<file path="src/rtl/dec_seq_pkg.sv">
// Shared types for the decoder select sequencer: scan modes, FSM states, step direction.
package dec_seq_pkg;

    localparam int unsigned SEL_W_DEF = 3;
    localparam int unsigned DIV_W_DEF = 16;

    typedef enum logic [1:0] {
        MODE_UP  = 2'b00,
        MODE_DN  = 2'b01,
        MODE_PP  = 2'b10,
        MODE_ONE = 2'b11
    } mode_e;

    typedef enum logic {
        IDLE = 1'b0,
        RUN  = 1'b1
    } state_e;

    typedef enum logic {
        DIR_UP = 1'b0,
        DIR_DN = 1'b1
    } dir_e;

endpackage

</file>
<file path="src/rtl/dec_sel_sequencer_if.sv">
// Control and status bundle between the sequencer and its controller / decoder.
interface dec_sel_sequencer_if #(
    parameter int unsigned SEL_W = dec_seq_pkg::SEL_W_DEF,
    parameter int unsigned DIV_W = dec_seq_pkg::DIV_W_DEF
);

    logic             en;
    logic [1:0]       mode;
    logic             start;
    logic [DIV_W-1:0] div;
    logic             load;
    logic [SEL_W-1:0] load_val;
    logic [SEL_W-1:0] sel;
    logic             sel_vld;
    logic             wrap;
    logic             busy;

    modport master (
        output en, mode, start, div, load, load_val,
        input  sel, sel_vld, wrap, busy
    );

    modport slave (
        input  en, mode, start, div, load, load_val,
        output sel, sel_vld, wrap, busy
    );

endinterface

</file>
<file path="src/rtl/dec_prescaler.sv">
// Step-rate prescaler: one tick every div+1 running cycles, cleared when stopped or preloaded.
module dec_prescaler #(
    parameter int unsigned DIV_W = dec_seq_pkg::DIV_W_DEF
) (
    input  logic             clk,
    input  logic             rst,
    input  logic             clr,
    input  logic             run,
    input  logic [DIV_W-1:0] div,
    output logic             tick
);

    logic [DIV_W-1:0] count_q, count_d;

    always_comb begin
        tick    = run && !clr && (count_q == div);
        count_d = count_q + DIV_W'(1);
        // ">=" also catches div shrinking below the count: restart without a tick
        if (clr || !run || (count_q >= div)) begin
            count_d = '0;
        end
    end

    always_ff @(posedge clk or posedge rst) begin
        if (rst) begin
            count_q <= '0;
        end else begin
            count_q <= count_d;
        end
    end

endmodule

</file>
<file path="src/rtl/dec_sel_sequencer.sv">
// Select-code generator feeding a 2**SEL_W-output decoder, with four scan modes.
module dec_sel_sequencer
    import dec_seq_pkg::*;
#(
    parameter int unsigned SEL_W = SEL_W_DEF,
    parameter int unsigned DIV_W = DIV_W_DEF
) (
    input  logic                clk,
    input  logic                rst,
    dec_sel_sequencer_if.slave  bus
);

    localparam logic [SEL_W-1:0] SEL_MAX = '1;
    localparam logic [SEL_W-1:0] SEL_ONE = SEL_W'(1);

    state_e           state_q, state_d;
    dir_e             dir_q, dir_d, dir_eff;
    logic             pp_q, pp_d;
    logic [SEL_W-1:0] sel_q, sel_d;
    logic             wrap_q, wrap_d;
    logic             tick;
    mode_e            mode;

    assign mode = mode_e'(bus.mode);

    dec_prescaler #(
        .DIV_W (DIV_W)
    ) u_prescaler (
        .clk  (clk),
        .rst  (rst),
        .clr  (!bus.en || bus.load),
        .run  (state_q == RUN),
        .div  (bus.div),
        .tick (tick)
    );

    always_comb begin
        state_d = state_q;
        sel_d   = sel_q;
        dir_d   = dir_q;
        pp_d    = pp_q;
        wrap_d  = 1'b0;
        dir_eff = dir_q;

        unique case (state_q)
            IDLE: begin
                dir_d = DIR_UP;
                pp_d  = 1'b0;
                if (bus.load) begin
                    sel_d = bus.load_val;
                end
                if (bus.en && ((mode != MODE_ONE) || bus.start)) begin
                    state_d = RUN;
                end
            end
            RUN: begin
                if (!bus.en) begin
                    state_d = IDLE;
                    sel_d   = '0;
                    dir_d   = DIR_UP;
                    pp_d    = 1'b0;
                end else if (bus.load) begin
                    sel_d = bus.load_val;
                end else if (tick) begin
                    // pp_q remembers that the previous step was ping-pong, so dir_q is live
                    pp_d = (mode == MODE_PP);
                    unique case (mode)
                        MODE_UP: begin
                            sel_d  = sel_q + SEL_ONE;
                            wrap_d = (sel_q == SEL_MAX);
                        end
                        MODE_DN: begin
                            sel_d  = sel_q - SEL_ONE;
                            wrap_d = (sel_q == '0);
                        end
                        MODE_PP: begin
                            if (!pp_q) begin
                                dir_eff = (sel_q == SEL_MAX) ? DIR_DN : DIR_UP;
                            end
                            if (dir_eff == DIR_UP) begin
                                if (sel_q == SEL_MAX) begin
                                    dir_d  = DIR_DN;
                                    sel_d  = sel_q - SEL_ONE;
                                    wrap_d = 1'b1;
                                end else begin
                                    dir_d = DIR_UP;
                                    sel_d = sel_q + SEL_ONE;
                                end
                            end else begin
                                if (sel_q == '0) begin
                                    dir_d  = DIR_UP;
                                    sel_d  = sel_q + SEL_ONE;
                                    wrap_d = 1'b1;
                                end else begin
                                    dir_d = DIR_DN;
                                    sel_d = sel_q - SEL_ONE;
                                end
                            end
                        end
                        MODE_ONE: begin
                            if (sel_q == SEL_MAX) begin
                                sel_d   = '0;
                                wrap_d  = 1'b1;
                                state_d = IDLE;
                            end else begin
                                sel_d = sel_q + SEL_ONE;
                            end
                        end
                        default: ;
                    endcase
                end
            end
            default: state_d = IDLE;
        endcase
    end

    always_ff @(posedge clk or posedge rst) begin
        if (rst) begin
            state_q <= IDLE;
            dir_q   <= DIR_UP;
            pp_q    <= 1'b0;
            sel_q   <= '0;
            wrap_q  <= 1'b0;
        end else begin
            state_q <= state_d;
            dir_q   <= dir_d;
            pp_q    <= pp_d;
            sel_q   <= sel_d;
            wrap_q  <= wrap_d;
        end
    end

    assign bus.sel     = sel_q;
    assign bus.wrap    = wrap_q;
    assign bus.busy    = (state_q == RUN);
    assign bus.sel_vld = (state_q == RUN);

endmodule

</file>
<file path="src/flat_wrapper.sv">
// flat-port wrapper written by rule: the top's interface ports become plain ports
module dec_sel_sequencer_flat import dec_seq_pkg::*;
#(
    parameter int unsigned SEL_W = SEL_W_DEF,
    parameter int unsigned DIV_W = DIV_W_DEF
)
  (clk, rst, bus_en, bus_mode, bus_start, bus_div, bus_load, bus_load_val, bus_sel, bus_sel_vld, bus_wrap, bus_busy);
  dec_sel_sequencer_if #(.SEL_W(SEL_W), .DIV_W(DIV_W)) bus_i ();
  input  logic clk;
  input  logic rst;
  input wire logic [$bits(bus_i.en)-1:0] bus_en;
  input wire logic [$bits(bus_i.mode)-1:0] bus_mode;
  input wire logic [$bits(bus_i.start)-1:0] bus_start;
  input wire logic [$bits(bus_i.div)-1:0] bus_div;
  input wire logic [$bits(bus_i.load)-1:0] bus_load;
  input wire logic [$bits(bus_i.load_val)-1:0] bus_load_val;
  output wire logic [$bits(bus_i.sel)-1:0] bus_sel;
  output wire logic [$bits(bus_i.sel_vld)-1:0] bus_sel_vld;
  output wire logic [$bits(bus_i.wrap)-1:0] bus_wrap;
  output wire logic [$bits(bus_i.busy)-1:0] bus_busy;
  assign bus_i.en = bus_en;
  assign bus_i.mode = bus_mode;
  assign bus_i.start = bus_start;
  assign bus_i.div = bus_div;
  assign bus_i.load = bus_load;
  assign bus_i.load_val = bus_load_val;
  assign bus_sel = bus_i.sel;
  assign bus_sel_vld = bus_i.sel_vld;
  assign bus_wrap = bus_i.wrap;
  assign bus_busy = bus_i.busy;
  dec_sel_sequencer #(.SEL_W(SEL_W), .DIV_W(DIV_W)) u_core (.clk(clk), .rst(rst), .bus(bus_i));
endmodule
</file>
<file path="config.mk">
export PLATFORM = asap7
export DESIGN_NAME = dec_sel_sequencer_flat
export DESIGN_NICKNAME = d
export VERILOG_FILES = /design/src/rtl/dec_seq_pkg.sv /design/src/rtl/dec_sel_sequencer_if.sv /design/src/rtl/dec_prescaler.sv /design/src/rtl/dec_sel_sequencer.sv /design/src/flat_wrapper.sv
export SDC_FILE = /design/constraint.sdc
export NUM_CORES = 1
export LEC_CHECK = 0
export BUFFER_PORTS_ARGS = -buffer_cell BUFx4_ASAP7_75t_R
export CORE_MARGIN = 0.5
export CORE_UTILIZATION = 30
export CORNER = BC
export CTS_BUF_LIST = BUFx4_ASAP7_75t_R BUFx8_ASAP7_75t_R
export CTS_CLUSTER_DIAMETER = 8
export CTS_CLUSTER_SIZE = 12
export DETAILED_ROUTE_END_ITERATION = 8
export PLACE_DENSITY_LB_ADDON = 0.08
export SKIP_LAST_GASP = 1
export SYNTH_ARGS = -nofsm -noshare
export SYNTH_HDL_FRONTEND = slang
export SYNTH_SLANG_ARGS = --single-unit
</file>
<file path="constraint.sdc">
# times in ps, capacitances in fF
create_clock -name clk -period 300 [get_ports clk]
set_clock_uncertainty 10 [all_clocks]
set_input_delay 60 -clock clk [delete_from_list [all_inputs] [get_ports clk]]
set_output_delay 60 -clock clk [all_outputs]
set_load 1 [all_outputs]
</file>
Yosys cells after proc, flatten, opt, wreduce, memory -nomap -nowiden
Index checks and enable logic that the tools add are counted.
Widths: inputs -> output; s select.
Operators by class
  $lt $le $gt $ge: 1
  multiplexer cells: 43
  $add $sub $neg: 3
  bitwise gates (word level): 1
  eq/ne operators: 11
  reduce and logical (&&, ||, !) cells: 15
Operators with widths (number)
  $mux 1: 28
  $mux 3: 8
  $add 16x1->16 const B: 1
  $eq 16x16->1: 1
  $ge 16x16->1: 1
  $mux 16: 1
  $pmux 3 s4: 1
  $ne 3x3->1 const B: 3
  $pmux 1 s2: 3
  $pmux 3 s2: 1
  $eq 2x2->1 const B: 2
  $logic_or 1x1->1: 4
  $ne 2x2->1 const B: 2
  $ne 4x4->1 const B: 1
  $pmux 1 s4: 1
  $reduce_and 2->1: 2
  $add 3x1->3 const B: 1
  $eq 3x3->1 const B: 1
  $logic_and 1x1->1: 3
  $logic_not 1->1: 3
  $logic_not 3->1: 1
  $reduce_and 3->1: 1
  $sub 3x1->3 const B: 1
  $eq 2x1->1 const B: 1
  other kinds (2): 2
Word-level totals
  bits in registers: 23
  input port bits: 26
  logic and storage cells: 80

Depth between registers and ports, before layout
Gate-level depths: netlist (run 1).
  depth after elaboration: 15
  gate-level depth with buffers: 8
  depth with buffers taken out: 6

Modules after synthesis
From an unflattened synthesis (run 1), not the netlist that was laid out.
Second synthesis, totals
  cells, all modules: 209
  area, all modules: 28.796 um^2
By module, submodules not included
  dec_prescaler: area an instance 18.867 um^2, times used 1, seq. area each 6.065 um^2, cells each 127
  dec_sel_sequencer: area an instance 9.929 um^2, times used 1, seq. area each 2.654 um^2, cells each 82

Worst setup path after synthesis (run 1)
No wires, ideal clock.
  path type: register -> register
  start point: register u_core.u_prescaler.count_q[3]
  end point: register u_core.u_prescaler.count_q[14]
  arrival: 210.2 ps
  clock period less this slack: 234.7 ps
  cell stages (with the launch flop): 7
  slack: 65.3 ps
  library setup time: 14.5 ps
  path buffers: 0
  required time: 275.5 ps
  cell sequence: DFFASRHQNx1 OR5x1 OR4x1 OR3x2 NOR2x2 XNOR2x1 AND2x4
On the way
  word-level cells in the longest chain between the ends: 3
  elaborated cells between the ends (all ways): 4
  classes of those cells: 1 x add/sub; 1 x order compare; 1 x mux; 1 x reduce/logical
Ends and longest elaborated chain
  start: declaration: line dec_prescaler.sv:13  | logic [DIV_W-1:0] count_q, count_d;
  start signal: assignment: line dec_prescaler.sv:28  | count_q <= count_d;
  $ge 16x16->1: line dec_prescaler.sv:19  | if (clr || !run || (count_q >= div)) begin
  $logic_or 1x1->1: line dec_prescaler.sv:19
  $mux 16 (*): line dec_prescaler.sv:19
  named net u_core.u_prescaler.count_d[14]: line dec_prescaler.sv:13
The timed path passes the listed nets; every way through them passes the cells marked *.
A chain may end at the register's enable or synchronous reset.

Final worst setup path (run 1)
Same ends and word-level chain as after synthesis.

==> metrics, run 1 <==
fmax 4050 MHz; DRT Pass-1 Iters 2; CP startpoint kind register; Leakage Power 17.3 nW; GPL Wtd Cong 0.511; top-level port count 32; fin crit share 82.4%; switch share 35.3%; Critical Path Max Stage Delay 60 ps; post-synth top area cell DFFASRHQNx1; Top Metal Used M5; core footprint 85.8 sq um; status finished, final reports clean; die height 10.4 um; Tot GR Track Use 5.76%; Hold-fix buffers, CTS 0; fraction of layout cells with a size suffix above 1 41.9%; M2 Wirelength 202 um; cts bufs inserted 3; Final Max Slew Viols 0; fill count 453; min cycle time layout 247 ps; CP max-delay cell DFFASRHQNx1; Post-Synthesis Cell Area 26.6 sq um; clock slew at reported path FFs 21 ps; Worst-Skew Late Latency 41 ps; H-tree Lvls 1; Rows 34; Layout area overhead 22.2%; # setup viols final 0; Post-CTS Setup Bufs 0; synth top area cells DFFASRHQNx1 (33%), XOR2x2 (7.2%), NAND2x1 (4.9%), AND3x1 (4.6%), XNOR2x2 (4.2%); wire per inst 1.56 um; setup_tns 0 ps; Initial Util 31.0%; clock buffer depth 2; first-pass GRT wire length 821 um; crit end category register; Seq/Total Area, Yosys 32.8%; final-report hold violation count 0; drt first-iter violations 54; number of gates resized after cts 0; via count 1,916; M3 WL 240 um; most frequent cells in the layout BUFx4 (34), DFFASRHQNx1 (23), TIEHIx1 (23); power per cell area 6530 nW/um^2; M4 WL 35 um; sequential share of power 35.8%; max-cap check violation count 0; area of the die 108 sq um; total congestion overflow 0; Power Internal 0.137 mW; Comb pwr share 33.4%; via/cell ratio 6.10; # diodes 0; Hold WC Path Type primary input to register; Crit path required time 320 ps; CP cell instances OR5x1 -> OR4x1 -> OR3x2 -> NOR2x2 -> XNOR2x1 -> AND2x4; power share of the clock group 30.8%; Post-synth ARST share 100%; Post-Route WL 489 um; CTS tree done; Final HPWL DP 387 um; synth warn 1; cells after synthesis 196; peak supply drop 2.77 mV; Slew headroom 53.6%; largest net degree at the start of global routing 24; hold slack 29.8 ps; remaining antenna violation count after routing 0; IO buf count 31; sw power 0.0749 mW; RSZ-0062 raised after global routing false; slew at the pin closest to its max-slew limit 148 ps; Post-synth top flop DFFASRHQNx1; Synth Register Bits 23; worst setup path category register to register; commonest non-fill, non-tap cell in the layout BUFx4; Clock Tree Root BUFx4; Netlist cell types 38; NumNets Final 273; arrival time worst endpoint 267 ps; critical path peak fanout 6; Die X 10.4 um; number of global-route vias before repair 1,864; # clock sinks 23; Avg Inst Size Synth 0.136 sq um; DRC viols 0; area share of the largest cell type after synthesis 32.8%
metrics by stage:
step / total power, mW / std cells / cell area [sq um] / setup slack (ps) / util, %
5_1_grt: 0.221 / 314 / 32.5 / 45.6 / 37.9
6_report: 0.212 / 314 / 32.5 / 52.8 / 37.9
4_1_cts: 0.214 / 314 / 32.5 / 52.7 / 37.9
3_5_place_dp: 0.149 / 310 / 32.1 / 49.5 / 37.4
2_1_floorplan: 0.127 / 218 / 27.5 / 65.3 / -
3_3_place_gp: 0.150 / 310 / 32.1 / 51.6 / 37.4
power groups by stage:
stage          logic [mW]  clock network [mW]  registers [mW]
2_1_floorplan      0.0506                   0          0.0762
3_3_place_gp       0.0718                   0          0.0784
3_5_place_dp       0.0711                   0          0.0783
4_1_cts            0.0713              0.0671          0.0760
5_1_grt            0.0746              0.0700          0.0763
6_report           0.0710              0.0653          0.0760
synthesized netlist by cell type (2+ instances only):
master	number
OR2x2	11
XOR2x2	12
OR3x1	6
NAND2x1	15
AND4x1	2
MAJx2	4
NOR2x1	7
OR5x1	2
BUFx3	3
DFFASRHQNx1	23
AO221x1	3
OR4x1	7
OA22x2	2
AND2x2	10
OA21x2	8
AO22x1	3
OR3x2	2
OAI21x1	6
BUFx2	5
AO21x1	8
AND3x1	14
INVx1	15
XNOR2x2	7
OA211x2	7
critical path, delay by kind of cell, from the launching register on:
family | cells | cell delay, ps
xor gates and xnor gates | 1 | 17
and+or+nand+nor | 5 | 148
DFF | 1 | 60
registers in the layout, summed over array words and instances (netlist names):
name                        count
u_core.bus.sel                  3
u_core.bus.busy                 1
u_core.u_prescaler.count_q     16
u_core.bus.wrap                 1
u_core.dir_q                    1
u_core.pp_q                     1
final timing paths:
| path | from | to | cells after the start | slack [ps] |
|---|---|---|---|---|
| setup / recovery | u_core.u_prescaler.count_q[3]$_DFF_PP0_ | u_core.u_prescaler.count_q[14]$_DFF_PP0_ | 6 | 53 |
| hold / removal | bus_load_val[0] | u_core.bus.sel[0]$_DFFE_PP0P_ | 2 | 30 |
| setup reg to reg | u_core.u_prescaler.count_q[3]$_DFF_PP0_ | u_core.u_prescaler.count_q[14]$_DFF_PP0_ | 6 | 53 |
| hold reg to reg | u_core.u_prescaler.count_q[4]$_DFF_PP0_ | u_core.u_prescaler.count_q[4]$_DFF_PP0_ | 2 | 45 |
| max in group asynchronous | rst | u_core.bus.sel[0]$_DFFE_PP0P_ | 2 | 207 |
| min in group asynchronous | rst | u_core.u_prescaler.count_q[6]$_DFF_PP0_ | 2 | 49 |
routing by layer:
layer	track usage (%)	vias to the layer above
M4	1.74	21
M6	0	0
M7	0	-
M1	-	759
M2	13.6	1052
M5	1.08	0
M3	11.6	84
final cells by class:
| cell class | count | area [sq um] | area share, % |
|---|---|---|---|
| Sequential cell | 23 | 8.72 | 26.8 |
| Tap cell | 68 | 1.98 | 6.10 |
| Timing Repair Buffer | 33 | 3.34 | 10.3 |
| Inverter | 15 | 0.656 | 2.02 |
| Clock inverter | 1 | 0.0875 | 0.269 |
| Clock buffer | 3 | 0.306 | 0.943 |
| Tie cell | 23 | 1.01 | 3.10 |
| Multi-Input combinational cell | 148 | 16.4 | 50.4 |
kinds of logic after synthesis:
| family | after synthesis | share of synthesized area (%) |
|---|---|---|
| flip-flops | 23 | 32.8 |
| other | 1 | 0.165 |
| AO/OA/AOI/OAI | 43 | 18.9 |
| adder cells (fa/ha/maj) | 4 | 1.97 |
| XOR/XNOR | 21 | 12.8 |
| buffers and inverters | 24 | 5.38 |
| AND/OR/NAND/NOR | 80 | 28.0 |
No activity file was read; power rests on OpenSTA's default activity.
==> run 2, diff against run 1 <==
clock period = 250 ps   (was 300 ps; I/O delays follow)
==> run 2 against run 1 <==
Compared with the run above: first-iteration DRC count rose by 11%; cell area up 2.6%; sequential share of layout area shrank 0.68 points; global-route usage grew 0.16 points; critical path type unchanged.
==> metrics, run 2 (synthesis results as in run 1) <==
GPL Wtd Cong 0.513 (+0.31%); CP max-delay cell DFFASRHQNx1; total power 0.252 mW (+19%); Final Max Slew Viols 0 (unchanged); CP cell instances OR5x1 -> OR3x2 -> OR3x1 -> OR2x2 -> NAND2x1 -> AND3x1; sequential share of power 36.3% (+0.5 points); Setup crit start u_core.u_prescaler.count_q[2]$_DFF_PP0_; drt first-iter violations 60 (+11%); RSZ-0062 raised after global routing false; largest net degree at the start of global routing 24 (unchanged); fin util 38.9% (+0.99 points); CP startpoint kind register; fmax 4310 MHz (+6.5%); switch share 34.8% (-0.50 points); design area 33.3 sq um (+2.6%); IO buf count 31 (unchanged); H-tree Lvls 1 (unchanged); Initial Util 31.0% (unchanged); Post-CTS Setup Bufs 0 (unchanged); commonest non-fill, non-tap cell in the layout BUFx4; Hold WC Path Type primary input to register; Leakage Power 18.7 nW (+7.8%); NumNets Final 283 (+3.7%); # clock sinks 23 (unchanged); M2 Wirelength 221 um (+9.4%); Top Family by Delay on Critical Path simple AND/OR/NAND/NOR gates; # setup viols final 0 (unchanged); hold slack 19.9 ps (-9.90 ps); arrival time worst endpoint 250 ps (-17 ps); Critical Path Max Stage Delay 57 ps (-2 ps); DRC viols 0 (unchanged); top-level port count 32 (unchanged); Top Metal Used M5; crit end category register; M3 WL 243 um (+1.3%); Worst-Skew Late Latency 40 ps (about the same); Placed Instances 320 (+3.2%); fin crit share 92.8% (+10 points); die height 10.4 um (unchanged); area of the die 108 sq um (unchanged); Worst R2R Start u_core.u_prescaler.count_q[2]$_DFF_PP0_; sw power 0.0878 mW (+17%); number of global-route vias before repair 1,856 (-0.43%); Non-Filler Instances 324 (+3.2%); worst setup path category register to register; status finished, final reports clean; DRT Pass-1 Iters 2 (unchanged); Post-Route WL 510 um (+4.3%); Hold-fix buffers, CTS 0 (unchanged); clock slew at reported path FFs 19 ps (about the same); placed inst area 33.0 sq um (+2.7%); core footprint 85.8 sq um (unchanged); remaining antenna violation count after routing 0 (unchanged); Rows 34 (unchanged); final-report hold violation count 0 (unchanged); # diodes 0 (unchanged); Tot GR Track Use 5.92% (+0.16 points); Clock Tree Root BUFx4; final worst slack 17.9 ps (-34.9 ps); Power Internal 0.164 mW (+20%); power per cell area 7570 nW/um^2 (+16%); Layout area overhead 25.4%; most frequent cells in the layout BUFx4 (34), DFFASRHQNx1 (23), TIEHIx1 (23); largest reg by FF count u_core.u_prescaler.count_q; total congestion overflow 0 (unchanged); min cycle time layout 232 ps (-15.1 ps); Place WS 10.7 ps (-38.8 ps); Die X 10.4 um (unchanged); first-pass GRT wire length 828 um (+0.85%); wire per inst 1.57 um (+1.1%); Final HPWL DP 397 um (+2.5%); M4 WL 30 um (-14%); CTS tree done; power share of the clock group 29.5% (-1.3 points); clock buffer depth 2 (unchanged); fraction of layout cells with a size suffix above 1 44.1% (+2.3 points); worst path bufs/invs 0 (unchanged); via count 2,000 (+4.4%); Crit path required time 268 ps (-52 ps); critical path peak fanout 5 (-1); max-cap check violation count 0 (unchanged); number of gates resized after cts 0 (unchanged); slew at the pin closest to its max-slew limit 150 ps (+1.92 ps); max FFs per register 16 (unchanged); R2R Setup Slk 18 ps (-35 ps); cts bufs inserted 3 (unchanged); Slew headroom 53.0% (-0.60 points); via/cell ratio 6.17 (+1.2%); setup_tns 0 ps (unchanged); Hold Startpoint bus_load_val[0]; Comb pwr share 34.2% (+0.8 points); peak supply drop 1.93 mV (-30%)
==> run 2: final cells by class <==
class / instances / area (sq um)
Tie cell: 23 / 1.01
Clock buffer: 3 / 0.306
Inverter: 15 / 0.656
Clock inverter: 1 / 0.0583
Tap cell: 68 / 1.98
Sequential cell: 23 / 8.72
Fill cell: 472 / 52.4
Multi-Input combinational cell: 148 / 16.4
Timing Repair Buffer: 43 / 4.21
==> run 2: layer usage <==
| metal | GRT usage (%) | up-vias |
|---|---|---|
| M1 | - | 780 |
| M2 | 14.4 | 1110 |
| M3 | 11.3 | 86 |
| M4 | 1.70 | 24 |
| M5 | 1.65 | 0 |
| M6 | 0 | 0 |
| M7 | 0 | - |
==> run 2: worst register-to-register path, stage by stage, from the launching register on <==
cell and delay (ps):
DFFASRHQNx1 57, OR5x1 44, OR3x2 32, OR3x1 28, OR2x2 22, NAND2x1 8
AND3x1 19
==> run 2: worst paths after layout <==
check                      cells past startpoint                                       end
setup / recovery                               6  u_core.u_prescaler.count_q[10]$_DFF_PP0_
hold / removal                                 2             u_core.bus.sel[0]$_DFFE_PP0P_
setup reg to reg                               6  u_core.u_prescaler.count_q[10]$_DFF_PP0_
hold reg to reg                                2   u_core.u_prescaler.count_q[4]$_DFF_PP0_
max in group asynchronous                      2             u_core.bus.sel[2]$_DFFE_PP0P_
min in group asynchronous                      2   u_core.u_prescaler.count_q[6]$_DFF_PP0_
==> run 2: power by group through the flow <==
stage               Combinational (mW)  Sequential [mW]  Clock (mW)
floorplan                       0.0607           0.0915           0
finish                          0.0862           0.0915      0.0744
global route                    0.0905           0.0917      0.0805
detailed placement              0.0861           0.0941           0
global placement                0.0866           0.0943           0
CTS                             0.0865           0.0915      0.0766
==> run 3, diff against run 2 <==
CORE_UTILIZATION = 48   (was 30)
SETUP_SLACK_MARGIN = 50.0   (was not set)
==> run 3 against run 2 <==
Compared with the run above: wire length decreased by 2.9%; first-iteration DRC count decreased by 65%; utilization increased by 26 points; die area decreased by 34%; clock power about the same; sequential power decreased by 3.4%; fmax increased by 5.9%; flip-flop and latch count unchanged; global-route usage increased by 3.4 points; critical path depth unchanged; cell area increased by 4.8%; critical path type unchanged; critical endpoint is now u_core.u_prescaler.count_q[14]$_DFF_PP0_; largest cell class unchanged; largest power group is now combinational logic; highest routed layer unchanged.
==> metrics, run 3 (synthesis results as in run 1) <==
status finished, final reports clean; final-report hold violation count 0 (unchanged); Leakage Power 21.1 nW (+13%); crit end category register; core footprint 53.9 sq um (-37%); CP startpoint kind register; critical path peak fanout 4 (-1); # diodes 0 (unchanged); Slew headroom 52.7% (-0.30 points); area of the die 71.3 sq um (-34%); Worst-Skew Late Latency 40 ps (about the same); top-level port count 32 (unchanged); Die X 8.44 um (-19%); Post-Route WL 495 um (-2.9%); Critical Path Max Stage Delay 51 ps (-6 ps); # clock sinks 23 (unchanged); worst setup path category register to register; via/cell ratio 6.35 (+2.8%); slew at the pin closest to its max-slew limit 151 ps (+0.954 ps); IO buf count 31 (unchanged); CP max-delay cell DFFASRHQNx1; die height 8.44 um (-19%); largest reg by FF count u_core.u_prescaler.count_q; peak supply drop 2.38 mV (+23%); via count 2,075 (+3.8%); largest net degree at the start of global routing 24 (unchanged); design area 34.9 sq um (+4.8%); max-cap check violation count 0 (unchanged); NumNets Final 300 (+6.0%); Final HPWL DP 370 um (-6.7%); CP cell instances OR5x1 -> OR4x1 -> OR3x2 -> NOR2x2 -> XNOR2x1 -> AND2x4; Layout area overhead 31.4%; total congestion overflow 0 (unchanged); first-pass GRT wire length 831 um (+0.36%); Crit path required time 268 ps (about the same); max FFs per register 16 (unchanged); RSZ-0062 raised after global routing true; power per cell area 7430 nW/um^2 (-1.8%); fin crit share 87.7% (-5.2 points); placed inst area 33.0 sq um (unchanged); # setup viols final 0 (unchanged); arrival time worst endpoint 237 ps (-13 ps); setup_tns 0 ps (unchanged); GPL Wtd Cong 0.551 (+7.4%); Clock Tree Root BUFx4; CTS tree done; drt first-iter violations 21 (-65%); Rows 27 (-21%); Tot GR Track Use 9.32% (+3.4 points); min cycle time layout 219 ps (-12.9 ps); clock buffer depth 2 (unchanged); number of global-route vias before repair 1,957 (+5.4%); cts bufs inserted 3 (unchanged); Initial Util 49.3% (+18 points); Hold-fix buffers, CTS 0 (unchanged); DRC viols 0 (unchanged); commonest non-fill, non-tap cell in the layout BUFx4; fmax 4560 MHz (+5.9%); Hold WC Path Type primary input to register; most frequent cells in the layout BUFx4 (34), BUFx3 (27), DFFASRHQNx1 (23), TIEHIx1 (23), INVx1 (15); remaining antenna violation count after routing 0 (unchanged); clock slew at reported path FFs 19 ps (about the same); wire per inst 1.51 um (-3.8%); H-tree Lvls 1 (unchanged); fraction of layout cells with a size suffix above 1 48.7% (+4.6 points); Final Max Slew Viols 0 (unchanged); DRT Pass-1 Iters 4 (+2)
[run 3: final timing paths]
kind / from / endpoint / slack (ps) / cells after the start
max in group asynchronous: rst / u_core.bus.sel[1]$_DFFE_PP0P_ / 165 / 2
hold / removal: bus_load_val[0] / u_core.bus.sel[0]$_DFFE_PP0P_ / 19 / 2
min in group asynchronous: rst / u_core.u_prescaler.count_q[5]$_DFF_PP0_ / 40 / 2
setup reg to reg: u_core.u_prescaler.count_q[4]$_DFF_PP0_ / u_core.u_prescaler.count_q[14]$_DFF_PP0_ / 31 / 6
setup / recovery: u_core.u_prescaler.count_q[4]$_DFF_PP0_ / u_core.u_prescaler.count_q[14]$_DFF_PP0_ / 31 / 6
hold reg to reg: u_core.u_prescaler.count_q[10]$_DFF_PP0_ / u_core.u_prescaler.count_q[10]$_DFF_PP0_ / 46 / 2
[run 3: cell type report]
class | instances | area, sq um
Clock buffer | 3 | 0.306
Clock inverter | 1 | 0.0583
Fill cell | 319 | 19.0
Inverter | 15 | 0.656
Multi-Input combinational cell | 149 | 16.9
Sequential cell | 23 | 8.72
Tap cell | 54 | 1.57
Tie cell | 23 | 1.01
Timing Repair Buffer | 59 | 5.67
[run 3: what timing repair did]
item                                    CTS  global route
setup buffers                            16             0
endpoints found under the setup margin   27            23
resized for setup                         1             0
gates cloned                              1             0
pin swaps                                15             8
endpoints found under the hold margin     0             0
[run 3: layer usage]
metal	vias up	wire length [um]	global-route usage, %
M7	-	0	0
M6	0	0	0
M5	0	10	1.95
M4	25	33	1.44
M3	95	256	19.8
M2	1139	194	21.9
M1	816	-	-
[run 3: power by group]
part / leakage (nW) / switching (mW) / total, mW / internal, mW
Sequential: 2.36 / 0.00314 / 0.0884 / 0.0852
Combinational: 18.5 / 0.0425 / 0.0965 / 0.0540
Clock: 0.261 / 0.0443 / 0.0746 / 0.0303
Total: 21.1 / 0.0899 / 0.259 / 0.170
[run 3: through the flow]
step / hold slack, ps / util (%) / power, mW / worst slack, ps / instances
floorplan: 41.6 / - / 0.153 / 15.8 / 218
global placement: 44.0 / 61.1 / 0.181 / 11.7 / 306
detailed placement: 44.0 / 61.1 / 0.181 / 11.0 / 306
CTS: 19.6 / 64.7 / 0.259 / 31.5 / 327
global route: 18.7 / 64.7 / 0.268 / 25.7 / 327
finish: 19.5 / 64.7 / 0.259 / 30.9 / 327
[run 3: critical path, delay by kind of cell (launching register included)]
kind	cells	cell delay [ps]
flops	1	51
xor+xnor	1	17
simple gates	5	128
